[config.mk]
export PLATFORM = ihp-sg13g2
export DESIGN_NAME = note_sequencer_flat
export DESIGN_NICKNAME = d
export VERILOG_FILES = /design/src/rtl/note_sequencer_if.sv /design/src/rtl/note_sequencer.sv /design/src/flat_wrapper.sv
export SDC_FILE = /design/constraint.sdc
export NUM_CORES = 1
export LEC_CHECK = 0
export BUFFER_PORTS_ARGS = -buffer_cell sg13g2_buf_2
export CORE_MARGIN = 20
export CORE_UTILIZATION = 31
export DETAILED_ROUTE_END_ITERATION = 7
export PLACE_DENSITY = 0.49
export REMOVE_ABC_BUFFERS = 1
export SYNTH_ARGS = -nofsm -noshare
export SYNTH_HDL_FRONTEND = slang
export SYNTH_SLANG_ARGS = --single-unit
[constraint.sdc]
create_clock -name clk -period 2 [get_ports clk]
set_input_delay 0.2 -clock clk [delete_from_list [all_inputs] [get_ports clk]]
set_output_delay 0.2 -clock clk [all_outputs]
set_load 0.005 [all_outputs]
[src/rtl/note_sequencer_if.sv]
// Note output stream between the chart player and its consumer
// (falling-note renderer / hit judge).
//
// Handshake: the source raises note_valid with note_time/note_lane/note_len
// and holds all of them unchanged until a cycle where note_ready is also high.
// That cycle is the transfer. The sink may hold note_ready high without a note
// pending. note_valid never depends combinationally on note_ready.
//
// Signals:
//   note_valid  source -> sink  note present
//   note_ready  sink -> source  sink accepts this cycle
//   note_time   source -> sink  note hit time (ticks)
//   note_lane   source -> sink  lane x-position
//   note_len    source -> sink  note length
interface note_sequencer_if #(
  parameter int TIME_W = 21,
  parameter int LANE_W = 11,
  parameter int LEN_W  = 6
);
  logic              note_valid;
  logic              note_ready;
  logic [TIME_W-1:0] note_time;
  logic [LANE_W-1:0] note_lane;
  logic [LEN_W-1:0]  note_len;

  modport master (
    output note_valid, note_time, note_lane, note_len,
    input  note_ready
  );

  modport slave (
    input  note_valid, note_time, note_lane, note_len,
    output note_ready
  );
endinterface

[src/rtl/note_sequencer.sv]
// Chart player for the rhythm-game note path. A chart of up to MAX_NOTES
// entries (hit time, lane, length) is written while idle. A start pulse then
// runs a song-time counter and releases the entries in index order on the note
// stream, each one LEAD ticks before its hit time.
//
// Ports:
//   clk, reset        clock, asynchronous active-high reset
//   wr_en/wr_addr/wr_time/wr_lane/wr_len  chart write port (used only in IDLE)
//   num_notes         entries to play, sampled on start
//   start             one-cycle pulse: play from song time 0 (IDLE or DONE)
//   pause             level: freeze song time and releases
//   tick              song-time strobe
//   note              note stream (master side)
//   song_time         current song time
//   busy, done        PLAY/PAUSED, DONE
//   state_dbg         current FSM state (IDLE=0, PLAY=1, PAUSED=2, DONE=3)
module note_sequencer #(
  parameter int MAX_NOTES = 32,
  parameter int TIME_W    = 21,
  parameter int LANE_W    = 11,
  parameter int LEN_W     = 6,
  parameter int LEAD      = 64,
  localparam int IDX_W    = $clog2(MAX_NOTES)
) (
  input  logic              clk,
  input  logic              reset,
  input  logic              wr_en,
  input  logic [IDX_W-1:0]  wr_addr,
  input  logic [TIME_W-1:0] wr_time,
  input  logic [LANE_W-1:0] wr_lane,
  input  logic [LEN_W-1:0]  wr_len,
  input  logic [IDX_W:0]    num_notes,
  input  logic              start,
  input  logic              pause,
  input  logic              tick,
  note_sequencer_if.master  note,
  output logic [TIME_W-1:0] song_time,
  output logic              busy,
  output logic              done,
  output logic [1:0]        state_dbg
);

  typedef enum logic [1:0] {IDLE = 2'd0, PLAY = 2'd1, PAUSED = 2'd2, DONE = 2'd3} state_t;

  localparam logic [IDX_W:0]  MAX_CNT = (IDX_W+1)'(MAX_NOTES);
  localparam logic [TIME_W:0] LEAD_X  = (TIME_W+1)'(LEAD);

  state_t state, state_n;

  // Chart storage has no reset; it must be reloaded after power-up.
  logic [TIME_W-1:0] mem_time [MAX_NOTES];
  logic [LANE_W-1:0] mem_lane [MAX_NOTES];
  logic [LEN_W-1:0]  mem_len  [MAX_NOTES];

  logic [IDX_W:0]    ptr, count, count_in;
  logic [IDX_W-1:0]  ptr_idx;
  logic [TIME_W-1:0] cur_time;
  logic              out_valid;
  logic [TIME_W-1:0] out_time;
  logic [LANE_W-1:0] out_lane;
  logic [LEN_W-1:0]  out_len;
  logic              due, load, hs, start_ok;

  assign ptr_idx  = ptr[IDX_W-1:0];
  assign cur_time = mem_time[ptr_idx];
  assign count_in = (num_notes > MAX_CNT) ? MAX_CNT : num_notes;
  assign start_ok = start && (state == IDLE || state == DONE);
  assign hs       = out_valid && note.note_ready;

  // One bit wider than song time so song_time + LEAD cannot wrap.
  assign due = (ptr < count) && (({1'b0, song_time} + LEAD_X) >= {1'b0, cur_time});

  always_ff @(posedge clk) begin
    if (state == IDLE && wr_en && ({1'b0, wr_addr} < MAX_CNT)) begin
      mem_time[wr_addr] <= wr_time;
      mem_lane[wr_addr] <= wr_lane;
      mem_len[wr_addr]  <= wr_len;
    end
  end

  always_ff @(posedge clk or posedge reset) begin
    if (reset) state <= IDLE;
    else       state <= state_n;
  end

  always_comb begin
    state_n = state;
    load    = 1'b0;
    case (state)
      IDLE, DONE: begin
        if (start) state_n = (count_in == '0) ? DONE : PLAY;
      end
      PLAY: begin
        // The output register refills in the same cycle it is consumed.
        load = due && (!out_valid || note.note_ready);
        if (ptr == count && !out_valid) state_n = DONE;
        else if (pause)                 state_n = PAUSED;
      end
      PAUSED: begin
        if (!pause) state_n = PLAY;
      end
      default: state_n = IDLE;
    endcase
  end

  always_ff @(posedge clk or posedge reset) begin
    if (reset) begin
      song_time <= '0;
      ptr       <= '0;
      count     <= '0;
      out_valid <= 1'b0;
      out_time  <= '0;
      out_lane  <= '0;
      out_len   <= '0;
    end else if (start_ok) begin
      song_time <= '0;
      ptr       <= '0;
      count     <= count_in;
      out_valid <= 1'b0;
    end else begin
      // Saturates at all-ones. A load in the same cycle sees the old value.
      if (state == PLAY && tick && song_time != '1) song_time <= song_time + 1'b1;
      if (load) begin
        out_valid <= 1'b1;
        out_time  <= cur_time;
        out_lane  <= mem_lane[ptr_idx];
        out_len   <= mem_len[ptr_idx];
        ptr       <= ptr + 1'b1;
      end else if (hs) begin
        out_valid <= 1'b0;
      end
    end
  end

  assign note.note_valid = out_valid;
  assign note.note_time  = out_time;
  assign note.note_lane  = out_lane;
  assign note.note_len   = out_len;
  assign busy      = (state == PLAY) || (state == PAUSED);
  assign done      = (state == DONE);
  assign state_dbg = state;

endmodule
[src/flat_wrapper.sv]
// flat-port wrapper written by rule: the top's interface ports become plain ports
module note_sequencer_flat 
#(
  parameter int MAX_NOTES = 32,
  parameter int TIME_W    = 21,
  parameter int LANE_W    = 11,
  parameter int LEN_W     = 6,
  parameter int LEAD      = 64,
  localparam int IDX_W    = $clog2(MAX_NOTES)
)
  (clk, reset, wr_en, wr_addr, wr_time, wr_lane, wr_len, num_notes, start, pause, tick, song_time, busy, done, state_dbg, note_note_valid, note_note_time, note_note_lane, note_note_len, note_note_ready);
  note_sequencer_if #(.TIME_W(TIME_W), .LANE_W(LANE_W), .LEN_W(LEN_W)) note_i ();
  input  logic clk;
  input  logic reset;
  input  logic wr_en;
  input  logic [IDX_W-1:0] wr_addr;
  input  logic [TIME_W-1:0] wr_time;
  input  logic [LANE_W-1:0] wr_lane;
  input  logic [LEN_W-1:0] wr_len;
  input  logic [IDX_W:0] num_notes;
  input  logic start;
  input  logic pause;
  input  logic tick;
  output logic [TIME_W-1:0] song_time;
  output logic busy;
  output logic done;
  output logic [1:0] state_dbg;
  output wire logic [$bits(note_i.note_valid)-1:0] note_note_valid;
  output wire logic [$bits(note_i.note_time)-1:0] note_note_time;
  output wire logic [$bits(note_i.note_lane)-1:0] note_note_lane;
  output wire logic [$bits(note_i.note_len)-1:0] note_note_len;
  input wire logic [$bits(note_i.note_ready)-1:0] note_note_ready;
  assign note_note_valid = note_i.note_valid;
  assign note_note_time = note_i.note_time;
  assign note_note_lane = note_i.note_lane;
  assign note_note_len = note_i.note_len;
  assign note_i.note_ready = note_note_ready;
  note_sequencer #(.MAX_NOTES(MAX_NOTES), .TIME_W(TIME_W), .LANE_W(LANE_W), .LEN_W(LEN_W), .LEAD(LEAD)) u_core (.clk(clk), .reset(reset), .wr_en(wr_en), .wr_addr(wr_addr), .wr_time(wr_time), .wr_lane(wr_lane), .wr_len(wr_len), .num_notes(num_notes), .start(start), .pause(pause), .tick(tick), .note(note_i), .song_time(song_time), .busy(busy), .done(done), .state_dbg(state_dbg));
endmodule
==> metrics.json, run 1 <==
{
  "fmax": {"value": 0.386, "unit": "GHz"},
  "clock_tree.buffer_depth": {"value": 4},
  "max_cap_violations": {"value": 0},
  "die_w": {"value": 636, "unit": "um"},
  "route.detailed.wl_per_inst": {"value": 38.0, "unit": "um"},
  "synth_largest_type_area_fraction": {"value": 57.3, "unit": "%"},
  "groute.usage.overall": {"value": 7.99, "unit": "%"},
  "timing.final.max_slew_violations": {"value": 0},
  "largest_net_degree_at_the_start_of_global_routing": {"value": 17},
  "crit_required": {"value": 2320, "unit": "ps"},
  "drv_fanout": {"value": 1},
  "type_of_the_worst_setup_path": {"value": "flip-flop to flip-flop"},
  "seq_area_frac_synth": {"value": 57.3, "unit": "%"},
  "placed_cell_area": {"value": 130000, "unit": "um^2"},
  "worst-slew-pin-transition": {"value": 556, "unit": "ps"},
  "synth_top_cell_by_area": {"value": "sg13g2_dfrbpq_1"},
  "timing.critical_path.slowest_stage_cell": {"value": "sg13g2_or4_1"},
  "detailedPlacementHpwl": {"value": 189000, "unit": "um"},
  "syn_inst": {"value": 4160},
  "leakagePower": {"value": 14.3, "unit": "uW"},
  "clkLatencyLatePin": {"value": 440, "unit": "ps"},
  "crit_top_cell": {"value": "sg13g2_buf_8"},
  "finalWorstSetupSlack": {"value": -594, "unit": "ps"},
  "outcome": {"value": "finished with violations"},
  "clockRootBuffer": {"value": "sg13g2_buf_16"},
  "core-area": {"value": 354000, "unit": "um^2"},
  "cts_htree_levels": {"value": 5},
  "synth_area": {"value": 110000, "unit": "um^2"},
  "cp_slowest_stage_delay": {"value": 270, "unit": "ps"},
  "filler_cell_count": {"value": 20818},
  "detail-route-antenna-nets": {"value": 0},
  "clkSinkCount": {"value": 1290},
  "floorplan.io_pins": {"value": 120},
  "pwr-share-comb": {"value": 17.2, "unit": "%"},
  "post_synth_mux_area_share": {"value": 33.0, "unit": "%"},
  "power_frac_clock": {"value": 29.7, "unit": "%"},
  "drt_pre_antenna_iters": {"value": 5},
  "worstHoldPathType": {"value": "flip-flop to flip-flop"},
  "crit_end_category": {"value": "flip-flop"},
  "synth.most_common_cell": {"value": "sg13g2_mux2_1"},
  "intPower": {"value": 65500, "unit": "uW"},
  "start_kind": {"value": "flip-flop"},
  "synth.avg_cell_area": {"value": 26.5, "unit": "um^2"},
  "place.gp.congestion": {"value": 0.474},
  "drc": {"value": 0},
  "yosys.area_share.xor_xnor": {"value": 0.329, "unit": "%"},
  "yosys.area_share.simple": {"value": 3.59, "unit": "%"},
  "p_sw_share": {"value": 18.4, "unit": "%"},
  "routed_via_density": {"value": 5.71},
  "layout.nets": {"value": 6762},
  "remaining_global_route_overflow": {"value": 0},
  "dieArea": {"value": 405000, "unit": "um^2"},
  "yosys-top-cells-area": {"value": "sg13g2_dfrbpq_1 (57%), sg13g2_mux2_1 (23%), sg13g2_mux4_1 (9.7%)"},
  "finClkSkew": {"value": 21.4, "unit": "ps"},
  "power.sequential.fraction": {"value": 53.2, "unit": "%"},
  "finalInstanceArea": {"value": 141000, "unit": "um^2"},
  "violations": {"value": "fanout limit, setup timing"},
  "initial_antenna_violation_count": {"value": 2},
  "fp.dieH": {"value": 636, "unit": "um"},
  "power.ir.vdd_worst": {"value": 0.0124, "unit": "V"},
  "ys_top_cells_by_count": {"value": "sg13g2_mux2_1 (1414), sg13g2_dfrbpq_1 (1290), sg13g2_buf_1 (364), sg13g2_mux4_1 (282), sg13g2_nor2_1 (162)"},
  "timing.slew.headroom": {"value": 77.8, "unit": "%"},
  "report.power.total": {"value": 80200, "unit": "uW"},
  "post_synth_num_cell_types": {"value": 37},
  "fp-row-count": {"value": 157},
  "post-route-util": {"value": 40.0, "unit": "%"},
  "crit_path_cell_chain": {"value": "buf_8 -> buf_8 -> buf_8 -> mux2_1 -> o21ai_1 -> nor4_2 -> or4_1 -> buf_8 -> o21ai_1 -> nand3_1 -> o21ai_1 -> nor4_2 -> nor4_2 -> nor3_2 -> buf_8 -> buf_4 -> nor3_2 -> mux2_1"},
  "clkTransAtPathRegs": {"value": 30, "unit": "ps"},
  "numPortBuffers": {"value": 119},
  "grt_setup_unrepaired": {"value": "yes"},
  "tritoncts": {"value": "built"},
  "cts_buffers": {"value": 211},
  "share_of_the_synthesized_area_in_compound_gates_ao_oa_aoi_oai": {"value": 1.48, "unit": "%"},
  "via_count": {"value": 38304},
  "detailedRoute.firstIterationViolations": {"value": 1293},
  "period_share": {"value": 130, "unit": "%"},
  "grt_pass1_wl": {"value": 363000, "unit": "um"},
  "antenna-diode-count": {"value": 0},
  "net_switching_power": {"value": 14800, "unit": "uW"},
  "synth.yosys.warnings": {"value": 1},
  "start_util": {"value": 31.2, "unit": "%"},
  "drt-total-wl": {"value": 255000, "unit": "um"},
  "synth_comb_area_leader": {"value": "multiplexers"},
  "postSynth.topFlopCell": {"value": "sg13g2_dfrbpq_1"},
  "finalSetupViolCount": {"value": 45},
  "taps": {"value": 0},
  "ys_ff_latch": {"value": 1290},
  "critical_path_arrival": {"value": 2920, "unit": "ps"},
  "final_period_minus_worst_setup_slack": {"value": 2590, "unit": "ps"},
  "first_global_vias": {"value": 42569},
  "drive_above_1_share": {"value": 11.8, "unit": "%"},
  "hold_viol": {"value": 0},
  "synthToLayoutAreaGrowth": {"value": 28.2, "unit": "%"},
  "power_density": {"value": 568, "unit": "nW/um^2"},
  "crit_path_max_fanout": {"value": 8}
}
## worst max-delay path: cells and delay by family, from the launching register on
kind | cells | cell delay (ps)
mux | 2 | 330
flops | 1 | 240
buf+inv | 6 | 650
compound gates | 3 | 410
simple gates | 7 | 830
## stage by stage
stage	cells	TNS, ps	setup WS, ps	hold WS, ps
detailed placement	6411	-38430	-891	279
global route	6707	-32050	-795	126
global placement	6411	-42150	-973	287
CTS	6694	-26530	-657	122
finish	6707	-23500	-594	284
floorplan	4894	-1009290	-10970	270
## registers in the layout (all words and copies together) (netlist names)
name,count
u_core.mem_time,672
u_core.song_time,21
u_core.count,6
u_core.mem_len,192
u_core.note.note_time,21
u_core.note.note_lane,11
u_core.state_dbg,2
u_core.ptr,6
u_core.mem_lane,352
u_core.note.note_len,6
u_core.note.note_valid,1
## power by group through the flow
stage	sequential, uW	clock, uW	combinational (uW)
floorplan	42600	0	9080
global placement	43000	0	13200
global route	43000	25000	14900
finish	42700	23800	13800
CTS	42700	24100	13600
detailed placement	43000	0	13200
## timing repair
action	CTS	global route
endpoints found under the hold margin	208	0
setup endpoints to repair	74	248
pin swaps	23	26
hold buffers	56	0
gates resized for setup	54	66
setup buffers	13	15
## kinds of logic (layout without fill, tap and decap cells)
group	count (synthesis)	count (layout)
buf+inv	525	1857
flops	1290	1290
simple gates	452	452
xor+xnor	25	25
mux	1696	1696
compound gates	171	171
other cells	1	1216
## area by class of cell
| type | instances | area (um^2) | share of cell area, % |
|---|---|---|---|
| tie cells | 1216 | 8830 | 6.25 |
| repair buffers | 1599 | 16700 | 11.8 |
| flip-flops and latches | 1290 | 63200 | 44.7 |
| clock buffers | 214 | 9710 | 6.87 |
| multi-input cells | 2344 | 42600 | 30.2 |
| inverters | 44 | 261 | 0.185 |
## per-layer routing
metal / wire [um] / global-route usage [%] / up-vias
Metal4: 1600 / 0.0272 / 4
Metal5: 28 / 0 / -
Metal1: - / - / 20292
Metal3: 123000 / 14.2 / 223
Metal2: 130000 / 18.0 / 17785
## cell usage in the layout, fill, tap and decap left out, drive strengths merged
cell type | Yosys | final
a21o | 8 | 8
a21oi | 41 | 41
a221oi | 3 | 3
a22oi | 19 | 19
and2 | 42 | 42
and3 | 2 | 2
and4 | 5 | 5
buf | 481 | 1757
dfrbpq | 1290 | 1290
dlygate4sd3 | 0 | 56
inv | 44 | 44
mux2 | 1414 | 1414
mux4 | 282 | 282
nand2 | 78 | 78
nand2b | 24 | 24
nand3 | 27 | 27
nand3b | 2 | 2
nand4 | 12 | 12
nor2 | 162 | 162
nor2b | 13 | 13
nor3 | 20 | 20
nor4 | 42 | 42
o21ai | 100 | 100
or2 | 10 | 10
or3 | 3 | 3
or4 | 10 | 10
tiehi | 1 | 1216
xnor2 | 19 | 19
xor2 | 6 | 6
## final timing paths
kind                                             end                      start  cells after the start  slack, ps
max in group asynchronous        u_core.state_dbg[1]                      reset                      5       1200
setup / recovery                       u_core.ptr[4]              u_core.ptr[2]                     18       -590
setup reg to reg                       u_core.ptr[4]              u_core.ptr[2]                     18       -590
hold / removal             u_core.note.note_time[19]  u_core.note.note_time[19]                      2        280
min in group asynchronous              u_core.ptr[0]                      reset                      2        480
hold reg to reg            u_core.note.note_time[19]  u_core.note.note_time[19]                      2        280
(Power assumes the default switching activity.)
==> inputs of run 2 (changes only) <==
--- a/config.mk
+++ b/config.mk
@@ -6,10 +6,13 @@
 export NUM_CORES = 1
 export LEC_CHECK = 0
 export BUFFER_PORTS_ARGS = -buffer_cell sg13g2_buf_2
+export CELL_PAD_IN_SITES_DETAIL_PLACEMENT = 1
+export CELL_PAD_IN_SITES_GLOBAL_PLACEMENT = 1
+export CORE_ASPECT_RATIO = 1.4
 export CORE_MARGIN = 20
 export CORE_UTILIZATION = 31
 export DETAILED_ROUTE_END_ITERATION = 7
-export PLACE_DENSITY = 0.49
+export PLACE_DENSITY = 0.52
 export REMOVE_ABC_BUFFERS = 1
 export SYNTH_ARGS = -nofsm -noshare
 export SYNTH_HDL_FRONTEND = slang
==> constraint.sdc (replaced) <==
create_clock -name clk -period 3.29 [get_ports clk]
set_input_delay 0.329 -clock clk [delete_from_list [all_inputs] [get_ports clk]]
set_output_delay 0.329 -clock clk [all_outputs]
set_load 0.005 [all_outputs]
==> run 2 against run 1 <==
The flow finishes with violations (fanout limit); fmax down 13%; clock power down 39%; utilization down 2.5 points; via count down 5.8%; clock skew down 4.3 ps; register-to-register slack better by 900 ps; combinational power down 48%; highest routed layer is now Metal4.
==> metrics.json, run 2 (synthesis gave the netlist of run 1 again) <==
{
  "outcome": {"value": "finished with violations"},
  "violations": {"value": "fanout limit"},
  "first_global_vias": {"value": 40449, "change": "-5.0%"},
  "finalSetupViolCount": {"value": 0, "change": "-100%"},
  "worst-slew-pin-transition": {"value": 747, "unit": "ps", "change": "+191 ps"},
  "core-area": {"value": 352000, "unit": "um^2", "change": "-0.40%"},
  "worstHoldPathType": {"value": "input port to flip-flop"},
  "type_of_the_worst_setup_path": {"value": "flip-flop to flip-flop"},
  "gr-usage-metal4": {"value": 0, "unit": "%", "change": "-0.027 points"},
  "grt_setup_unrepaired": {"value": "no"},
  "timing.slew.headroom": {"value": 70.2, "unit": "%", "change": "-7.6 points"},
  "crit_path_max_fanout": {"value": 8, "change": "unchanged"},
  "taps": {"value": 0, "change": "unchanged"},
  "synthToLayoutAreaGrowth": {"value": 19.5, "unit": "%"},
  "fp-row-count": {"value": 185, "change": "+18%"},
  "clkLatencyLatePin": {"value": 450, "unit": "ps", "change": "about the same"},
  "place.gp.congestion": {"value": 0.473, "change": "-0.17%"},
  "r2r-end": {"value": "u_core.ptr[3]"},
  "layout.nets": {"value": 5964, "change": "-12%"},
  "drt_pre_antenna_iters": {"value": 4, "change": "-1"},
  "cts_htree_levels": {"value": 5, "change": "unchanged"},
  "timing.final.max_slew_violations": {"value": 0, "change": "unchanged"},
  "final_period_minus_worst_setup_slack": {"value": 2990, "unit": "ps", "change": "+393 ps"},
  "worst_reg2reg_startpoint": {"value": "u_core.ptr[0]"},
  "crit_end_category": {"value": "flip-flop"},
  "crit_required": {"value": 3590, "unit": "ps", "change": "+1270 ps"},
  "hp-start": {"value": "wr_len[0]"},
  "terminating_pin_of_the_worst_hold_path": {"value": "u_core.mem_len[16][0]"},
  "fp.dieH": {"value": 746, "unit": "um", "change": "+17%"},
  "filler_cell_count": {"value": 22444, "change": "+7.8%"},
  "drive_above_1_share": {"value": 8.39, "unit": "%", "change": "-3.4 points"},
  "cts_buffers": {"value": 211, "change": "unchanged"},
  "start_kind": {"value": "flip-flop"},
  "final.hold.worst_slack": {"value": 147, "unit": "ps", "change": "-137 ps"},
  "finClkSkew": {"value": 17.2, "unit": "ps", "change": "-4.28 ps"},
  "biggestRegsByFlops": {"value": "u_core.mem_time x672, u_core.mem_lane x352, u_core.mem_len x192"},
  "drv_fanout": {"value": 1, "change": "unchanged"},
  "clkSinkCount": {"value": 1290, "change": "unchanged"},
  "groute.usage.overall": {"value": 8.31, "unit": "%", "change": "+0.33 points"},
  "detailedRoute.firstIterationViolations": {"value": 1418, "change": "+9.7%"},
  "clock_tree.buffer_depth": {"value": 4, "change": "unchanged"},
  "die_w": {"value": 544, "unit": "um", "change": "-15%"},
  "initial_antenna_violation_count": {"value": 6, "change": "+4"},
  "drt-total-wl": {"value": 265000, "unit": "um", "change": "+3.7%"},
  "detail-route-antenna-nets": {"value": 0, "change": "unchanged"},
  "max_cap_violations": {"value": 0, "change": "unchanged"},
  "tritoncts": {"value": "built"},
  "largest_register": {"value": "u_core.mem_time"},
  "groute.layer.metal2.usage": {"value": 20.6, "unit": "%", "change": "+2.6 points"},
  "fmax": {"value": 0.335, "unit": "GHz", "change": "-13%"},
  "power.ir.vdd_worst": {"value": 0.00844, "unit": "V", "change": "-32%"},
  "timing.reg2reg.setup_slack": {"value": 300, "unit": "ps", "change": "+900 ps"},
  "critical_path_arrival": {"value": 3290, "unit": "ps", "change": "+370 ps"},
  "report.power.total": {"value": 47600, "unit": "uW", "change": "-41%"},
  "grt_pass1_wl": {"value": 371000, "unit": "um", "change": "+2.3%"},
  "clockRootBuffer": {"value": "sg13g2_buf_16"},
  "routed_via_density": {"value": 6.10, "change": "+6.9%"},
  "drc": {"value": 0, "change": "unchanged"},
  "leakagePower": {"value": 14.2, "unit": "uW", "change": "-0.32%"},
  "via_count": {"value": 36065, "change": "-5.8%"},
  "power_density": {"value": 361, "unit": "nW/um^2", "change": "-36%"},
  "hold_viol": {"value": 0, "change": "unchanged"},
  "reg2regPathDepth": {"value": 17, "change": "-1"},
  "grtUsagemetal3": {"value": 13.3, "unit": "%", "change": "-0.90 points"},
  "commonest_non_fill_non_tap_cells_in_the_layout": {"value": "sg13g2_mux2_1 (1414), sg13g2_dfrbpq_1 (1289), sg13g2_tiehi (1216)"},
  "largest_register_ffs": {"value": 672, "change": "unchanged"},
  "clkTransAtPathRegs": {"value": 30, "unit": "ps", "change": "about the same"},
  "floorplan.io_pins": {"value": 120, "change": "unchanged"},
  "gr-max-usage-layer": {"value": "Metal2"},
  "most_frequent_standard_cell_in_the_layout_excluding_fill_and_tap_cells": {"value": "sg13g2_mux2_1"},
  "period_share": {"value": 90.8, "unit": "%", "change": "-39 points"},
  "postCtsSetupBuffers": {"value": 0, "change": "-13"},
  "remaining_global_route_overflow": {"value": 0, "change": "unchanged"},
  "route.detailed.wl_per_inst": {"value": 44.8, "unit": "um", "change": "+18%"},
  "setup-tns-final": {"value": 0, "unit": "ps", "change": "+23500 ps"},
  "largest_net_degree_at_the_start_of_global_routing": {"value": 17, "change": "unchanged"},
  "detailedPlacementHpwl": {"value": 198000, "unit": "um", "change": "+4.9%"},
  "dieArea": {"value": 406000, "unit": "um^2", "change": "+0.17%"},
  "numPortBuffers": {"value": 119, "change": "unchanged"},
  "min_delay_path_depth": {"value": 2, "change": "unchanged"},
  "start_util": {"value": 31.3, "unit": "%", "change": "+0.12 points"}
}
run 2: stage by stage:
stage / util, % / cell area [um^2] / worst slack, ps / cells
after floorplan: - / 115000 / -9680 / 4894
after global placement: 34.5 / 121000 / 186 / 5655
after detailed placement: 34.5 / 121000 / 150 / 5655
after CTS: 37.4 / 132000 / 128 / 5901
after global routing: 37.4 / 132000 / 2.63 / 5909
final: 37.4 / 132000 / 303 / 5910
run 2: area by class of cell:
cell class | instances | area (um^2) | share of cell area, %
Antenna cell | 1 | 5.44 | 0.00413
Clock buffer | 214 | 9710 | 7.37
Inverter | 44 | 258 | 0.196
Multi-Input combinational cell | 2344 | 42400 | 32.1
Sequential cell | 1290 | 63200 | 48.0
Tie cell | 1216 | 8830 | 6.70
Timing Repair Buffer | 801 | 7410 | 5.62
run 2: timing repair:
action / in CTS / in global routing
hold buffers: 32 / 8
endpoints found under the setup margin: 0 / 19
resized for setup: 0 / 2
endpoints found under the hold margin: 80 / 21
run 2: metal layers:
layer	share of wire, %	vias to the layer above	routed length (um)
Metal5	0	-	0
Metal4	0.54	0	1430
Metal3	44	206	116000
Metal2	55	17143	147000
Metal1	-	18716	-
run 2: worst max-delay path, stage by stage (launching register included):
cell,delay [ps]
sg13g2_dfrbpq_1,210
sg13g2_buf_8,120
sg13g2_buf_1,140
sg13g2_buf_2,240
sg13g2_mux4_1,280
sg13g2_nand2b_1,120
sg13g2_o21ai_1,60
sg13g2_mux4_1,280
sg13g2_buf_1,180
sg13g2_xnor2_1,90
sg13g2_nor4_1,150
sg13g2_o21ai_1,150
sg13g2_nor4_1,240
sg13g2_nor3_1,100
sg13g2_buf_8,130
sg13g2_buf_1,110
sg13g2_or3_1,150
sg13g2_a21oi_1,70
run 2: worst max-delay path by stage:
stage,from,end,slack (ps)
2_1_floorplan,u_core.ptr[0],u_core.ptr[2],-9680
3_3_place_gp,u_core.ptr[1],u_core.note.note_lane[3],190
3_5_place_dp,u_core.ptr[0],u_core.note.note_len[4],150
4_1_cts,u_core.ptr[0],u_core.note.note_len[4],130
5_1_grt,u_core.ptr[2],u_core.note.note_len[4],3
6_report,u_core.ptr[0],u_core.ptr[3],300
run 2: where the power goes:
group          internal, uW  switching (uW)
Combinational          4350            2780
Clock                  9470            5030
Sequential            25000             989
==> inputs of run 3 (changes only) <==
--- a/config.mk
+++ b/config.mk
@@ -9,11 +9,9 @@
 export CELL_PAD_IN_SITES_DETAIL_PLACEMENT = 1
 export CELL_PAD_IN_SITES_GLOBAL_PLACEMENT = 1
 export CORE_ASPECT_RATIO = 1.4
-export CORE_MARGIN = 20
 export CORE_UTILIZATION = 31
 export DETAILED_ROUTE_END_ITERATION = 7
 export PLACE_DENSITY = 0.52
-export REMOVE_ABC_BUFFERS = 1
 export SYNTH_ARGS = -nofsm -noshare
 export SYNTH_HDL_FRONTEND = slang
 export SYNTH_SLANG_ARGS = --single-unit
==> run 3 against run 2 <==
The run still ends with fanout limit unresolved; sequential cell count unchanged; sequential share of layout area about the same; design area about the same; first-iteration DRC count increased by 13%; via count increased by 1.0%; fmax decreased by 3.3%; final cell count decreased by 0.12%; non-clock buffer count decreased by 9; register-to-register slack got worse by 100 ps; sequential power about the same; count of clock-buffer cells in the layout unchanged; combinational power increased by 2%; critical path type unchanged.
==> metrics.json, run 3 (synthesis gave the netlist of run 1 again) <==
{
  "final-instance-count-excl-fill": {"value": 5903, "change": "-0.12%"},
  "fmax": {"value": 0.324, "unit": "GHz", "change": "-3.3%"},
  "power_frac_clock": {"value": 30.4, "unit": "%", "change": "about the same"},
  "wl_metal2": {"value": 153000, "unit": "um", "change": "+4.4%"},
  "detailedRoute.firstIterationViolations": {"value": 1606, "change": "+13%"},
  "cts_htree_levels": {"value": 5, "change": "unchanged"},
  "timing.slew.headroom": {"value": 63.9, "unit": "%", "change": "-6.4 points"},
  "routed_via_density": {"value": 6.17, "change": "+1.1%"},
  "p_sw_share": {"value": 18.7, "unit": "%", "change": "+0.21 points"},
  "drive_above_1_share": {"value": 9.08, "unit": "%", "change": "+0.69 points"},
  "placed_cell_area": {"value": 121000, "unit": "um^2", "change": "-0.25%"},
  "initial_antenna_violation_count": {"value": 9, "change": "+3"},
  "crit_path_max_fanout": {"value": 8, "change": "unchanged"},
  "finClkSkew": {"value": 12.8, "unit": "ps", "change": "-4.41 ps"},
  "drv_fanout": {"value": 2, "change": "+1"},
  "start_kind": {"value": "flip-flop"},
  "period_share": {"value": 93.9, "unit": "%", "change": "+3.1 points"},
  "synthToLayoutAreaGrowth": {"value": 19.4, "unit": "%", "change": "about the same"},
  "placedCellCount": {"value": 5641, "change": "-0.25%"},
  "commonest_non_fill_non_tap_cells_in_the_layout": {"value": "sg13g2_mux2_1 (1414), sg13g2_dfrbpq_1 (1288), sg13g2_tiehi (1216)"},
  "critical_path_arrival": {"value": 3410, "unit": "ps", "change": "+120 ps"},
  "dieArea": {"value": 399000, "unit": "um^2", "change": "-1.6%"},
  "drt_pre_antenna_iters": {"value": 5, "change": "+1"},
  "finalSetupViolCount": {"value": 0, "change": "unchanged"},
  "via_count": {"value": 36432, "change": "+1.0%"},
  "first_global_vias": {"value": 40612, "change": "+0.40%"},
  "most_frequent_standard_cell_in_the_layout_excluding_fill_and_tap_cells": {"value": "sg13g2_mux2_1"},
  "clkLatencyLatePin": {"value": 440, "unit": "ps", "change": "about the same"},
  "final_period_minus_worst_setup_slack": {"value": 3090, "unit": "ps", "change": "+103 ps"},
  "pwr-share-comb": {"value": 15.2, "unit": "%", "change": "+0.2 points"},
  "layout.nets": {"value": 5955, "change": "-0.15%"},
  "die_w": {"value": 539, "unit": "um", "change": "-0.92%"},
  "core-area": {"value": 354000, "unit": "um^2", "change": "+0.54%"},
  "worst-slew-pin-transition": {"value": 906, "unit": "ps", "change": "+160 ps"},
  "max_cap_violations": {"value": 0, "change": "unchanged"},
  "type_of_the_worst_setup_path": {"value": "flip-flop to flip-flop"},
  "clkTransAtPathRegs": {"value": 30, "unit": "ps", "change": "about the same"},
  "largest_register_ffs": {"value": 672, "change": "unchanged"},
  "hold_viol": {"value": 0, "change": "unchanged"},
  "clkSinkCount": {"value": 1290, "change": "unchanged"},
  "reg2regPathDepth": {"value": 18, "change": "+1"},
  "grt_pass1_wl": {"value": 381000, "unit": "um", "change": "+2.5%"},
  "fp.dieH": {"value": 741, "unit": "um", "change": "-0.67%"},
  "terminating_pin_of_the_worst_hold_path": {"value": "u_core.note.note_valid"},
  "drc": {"value": 0, "change": "unchanged"},
  "largest_register": {"value": "u_core.mem_time"},
  "taps": {"value": 0, "change": "unchanged"},
  "detailroute.wirelength.metal4": {"value": 2170, "unit": "um", "change": "+51%"},
  "biggestRegsByFlops": {"value": "u_core.mem_time x672, u_core.mem_lane x352, u_core.mem_len x192"},
  "tritoncts": {"value": "built"},
  "timing.final.max_slew_violations": {"value": 0, "change": "unchanged"},
  "clockRootBuffer": {"value": "sg13g2_buf_16"},
  "fp-row-count": {"value": 186, "change": "+0.54%"},
  "min_delay_path_depth": {"value": 3, "change": "+1"},
  "numPortBuffers": {"value": 119, "change": "unchanged"},
  "violations": {"value": "fanout limit"},
  "power_density": {"value": 363, "unit": "nW/um^2", "change": "+0.42%"},
  "r2r-end": {"value": "u_core.note.note_time[14]"},
  "floorplan.io_pins": {"value": 120, "change": "unchanged"},
  "timing.reg2reg.setup_slack": {"value": 200, "unit": "ps", "change": "-100 ps"},
  "route.detailed.wl_per_inst": {"value": 46.4, "unit": "um", "change": "+3.7%"},
  "crit_end_category": {"value": "flip-flop"},
  "crit_required": {"value": 3610, "unit": "ps", "change": "+20 ps"},
  "cts_buffers": {"value": 211, "change": "unchanged"},
  "detail-route-antenna-nets": {"value": 0, "change": "unchanged"},
  "drt-total-wl": {"value": 274000, "unit": "um", "change": "+3.5%"},
  "wire_length_on_metal3": {"value": 119000, "unit": "um", "change": "+1.8%"},
  "leakagePower": {"value": 14.3, "unit": "uW", "change": "+0.89%"},
  "power.ir.vdd_worst": {"value": 0.00554, "unit": "V", "change": "-34%"},
  "outcome": {"value": "finished with violations"},
  "groute.usage.overall": {"value": 8.73, "unit": "%", "change": "+0.42 points"},
  "worst_reg2reg_startpoint": {"value": "u_core.ptr[2]"},
  "net_switching_power": {"value": 8930, "unit": "uW", "change": "+1.4%"},
  "intPower": {"value": 38800, "unit": "uW", "change": "about the same"},
  "remaining_global_route_overflow": {"value": 0, "change": "unchanged"},
  "detailedPlacementHpwl": {"value": 204000, "unit": "um", "change": "+3.2%"},
  "final.hold.worst_slack": {"value": 153, "unit": "ps", "change": "+6.41 ps"},
  "start_util": {"value": 31.1, "unit": "%", "change": "-0.17 points"},
  "hp-start": {"value": "note_note_ready"},
  "power.sequential.fraction": {"value": 54.4, "unit": "%", "change": "-0.2 points"},
  "finalInstanceArea": {"value": 132000, "unit": "um^2", "change": "about the same"},
  "place.gp.congestion": {"value": 0.452, "change": "-4.5%"},
  "worstHoldPathType": {"value": "input port to flip-flop"},
  "largest_net_degree_at_the_start_of_global_routing": {"value": 17, "change": "unchanged"},
  "grt_setup_unrepaired": {"value": "no"},
  "clock_tree.buffer_depth": {"value": 4, "change": "unchanged"}
}
-- run 3: power by group through the flow --
stage	logic, uW	registers (uW)	clock network (uW)
detailed placement	7240	26200	0
global route	7870	26200	15300
CTS	7340	26000	14700
global placement	7210	26200	0
floorplan	5580	25700	0
finish	7280	26000	14500
-- run 3: worst max-delay path by stage --
| stage | cells after the start | slack [ps] | endpoint | startpoint |
|---|---|---|---|---|
| 2_1_floorplan | 17 | 1080 | u_core.ptr[4] | u_core.ptr[2] |
| 3_3_place_gp | 18 | -250 | u_core.note.note_time[14] | u_core.ptr[0] |
| 3_5_place_dp | 19 | -410 | u_core.note.note_time[14] | u_core.ptr[2] |
| 4_1_cts | 20 | 1 | u_core.note.note_lane[9] | u_core.ptr[2] |
| 5_1_grt | 19 | 6 | u_core.note.note_len[4] | u_core.ptr[2] |
| 6_report | 18 | 200 | u_core.note.note_time[14] | u_core.ptr[2] |
-- run 3: cell type report --
class                           count  area [um^2]
Multi-Input combinational cell   2344        42400
Tie cell                         1216         8830
Sequential cell                  1290        63200
Clock buffer                      214         9710
Inverter                           44          259
Timing Repair Buffer              792         7230
Fill cell                       22542       222000
Antenna cell                        3         16.3
-- run 3: worst max-delay path, stage by stage, from the launching register on --
cell	delay, ps
sg13g2_dfrbpq_2	230
sg13g2_buf_8	110
sg13g2_buf_1	100
sg13g2_buf_8	110
sg13g2_buf_4	130
sg13g2_mux2_1	150
sg13g2_nor2_1	130
sg13g2_nor3_1	270
sg13g2_mux4_1	390
sg13g2_a22oi_1	100
sg13g2_nand2_1	60
sg13g2_a221oi_1	110
sg13g2_nor4_1	230
sg13g2_nor4_2	80
sg13g2_nor3_2	200
sg13g2_buf_4	200
sg13g2_buf_2	140
sg13g2_mux2_1	180
sg13g2_inv_1	30
-- run 3: metal layers --
metal | GRT usage, % | share of wire, %
Metal2 | 21.7 | 56
Metal3 | 13.9 | 43
Metal4 | 0.00715 | 0.79
Metal5 | 0 | 0.016
-- run 3: stage by stage --
step	TNS (ps)	total power, uW	setup slack (ps)	util [%]
after floorplan	0	31300	1080	-
after CTS	0	48000	1.23	37.1
after global placement	-6970	33400	-255	34.2
after detailed placement	-14710	33400	-412	34.2
after global routing	0	49300	5.92	37.2
final	0	47800	200	37.2
-- run 3: repair_timing --
item                                    in CTS  in global routing
setup buffers                                4                  4
hold buffers                                29                  8
hold endpoints to repair                    70                 19
resized for setup                            9                 18
endpoints found under the setup margin      45                 44
pin swaps                                    2                  5
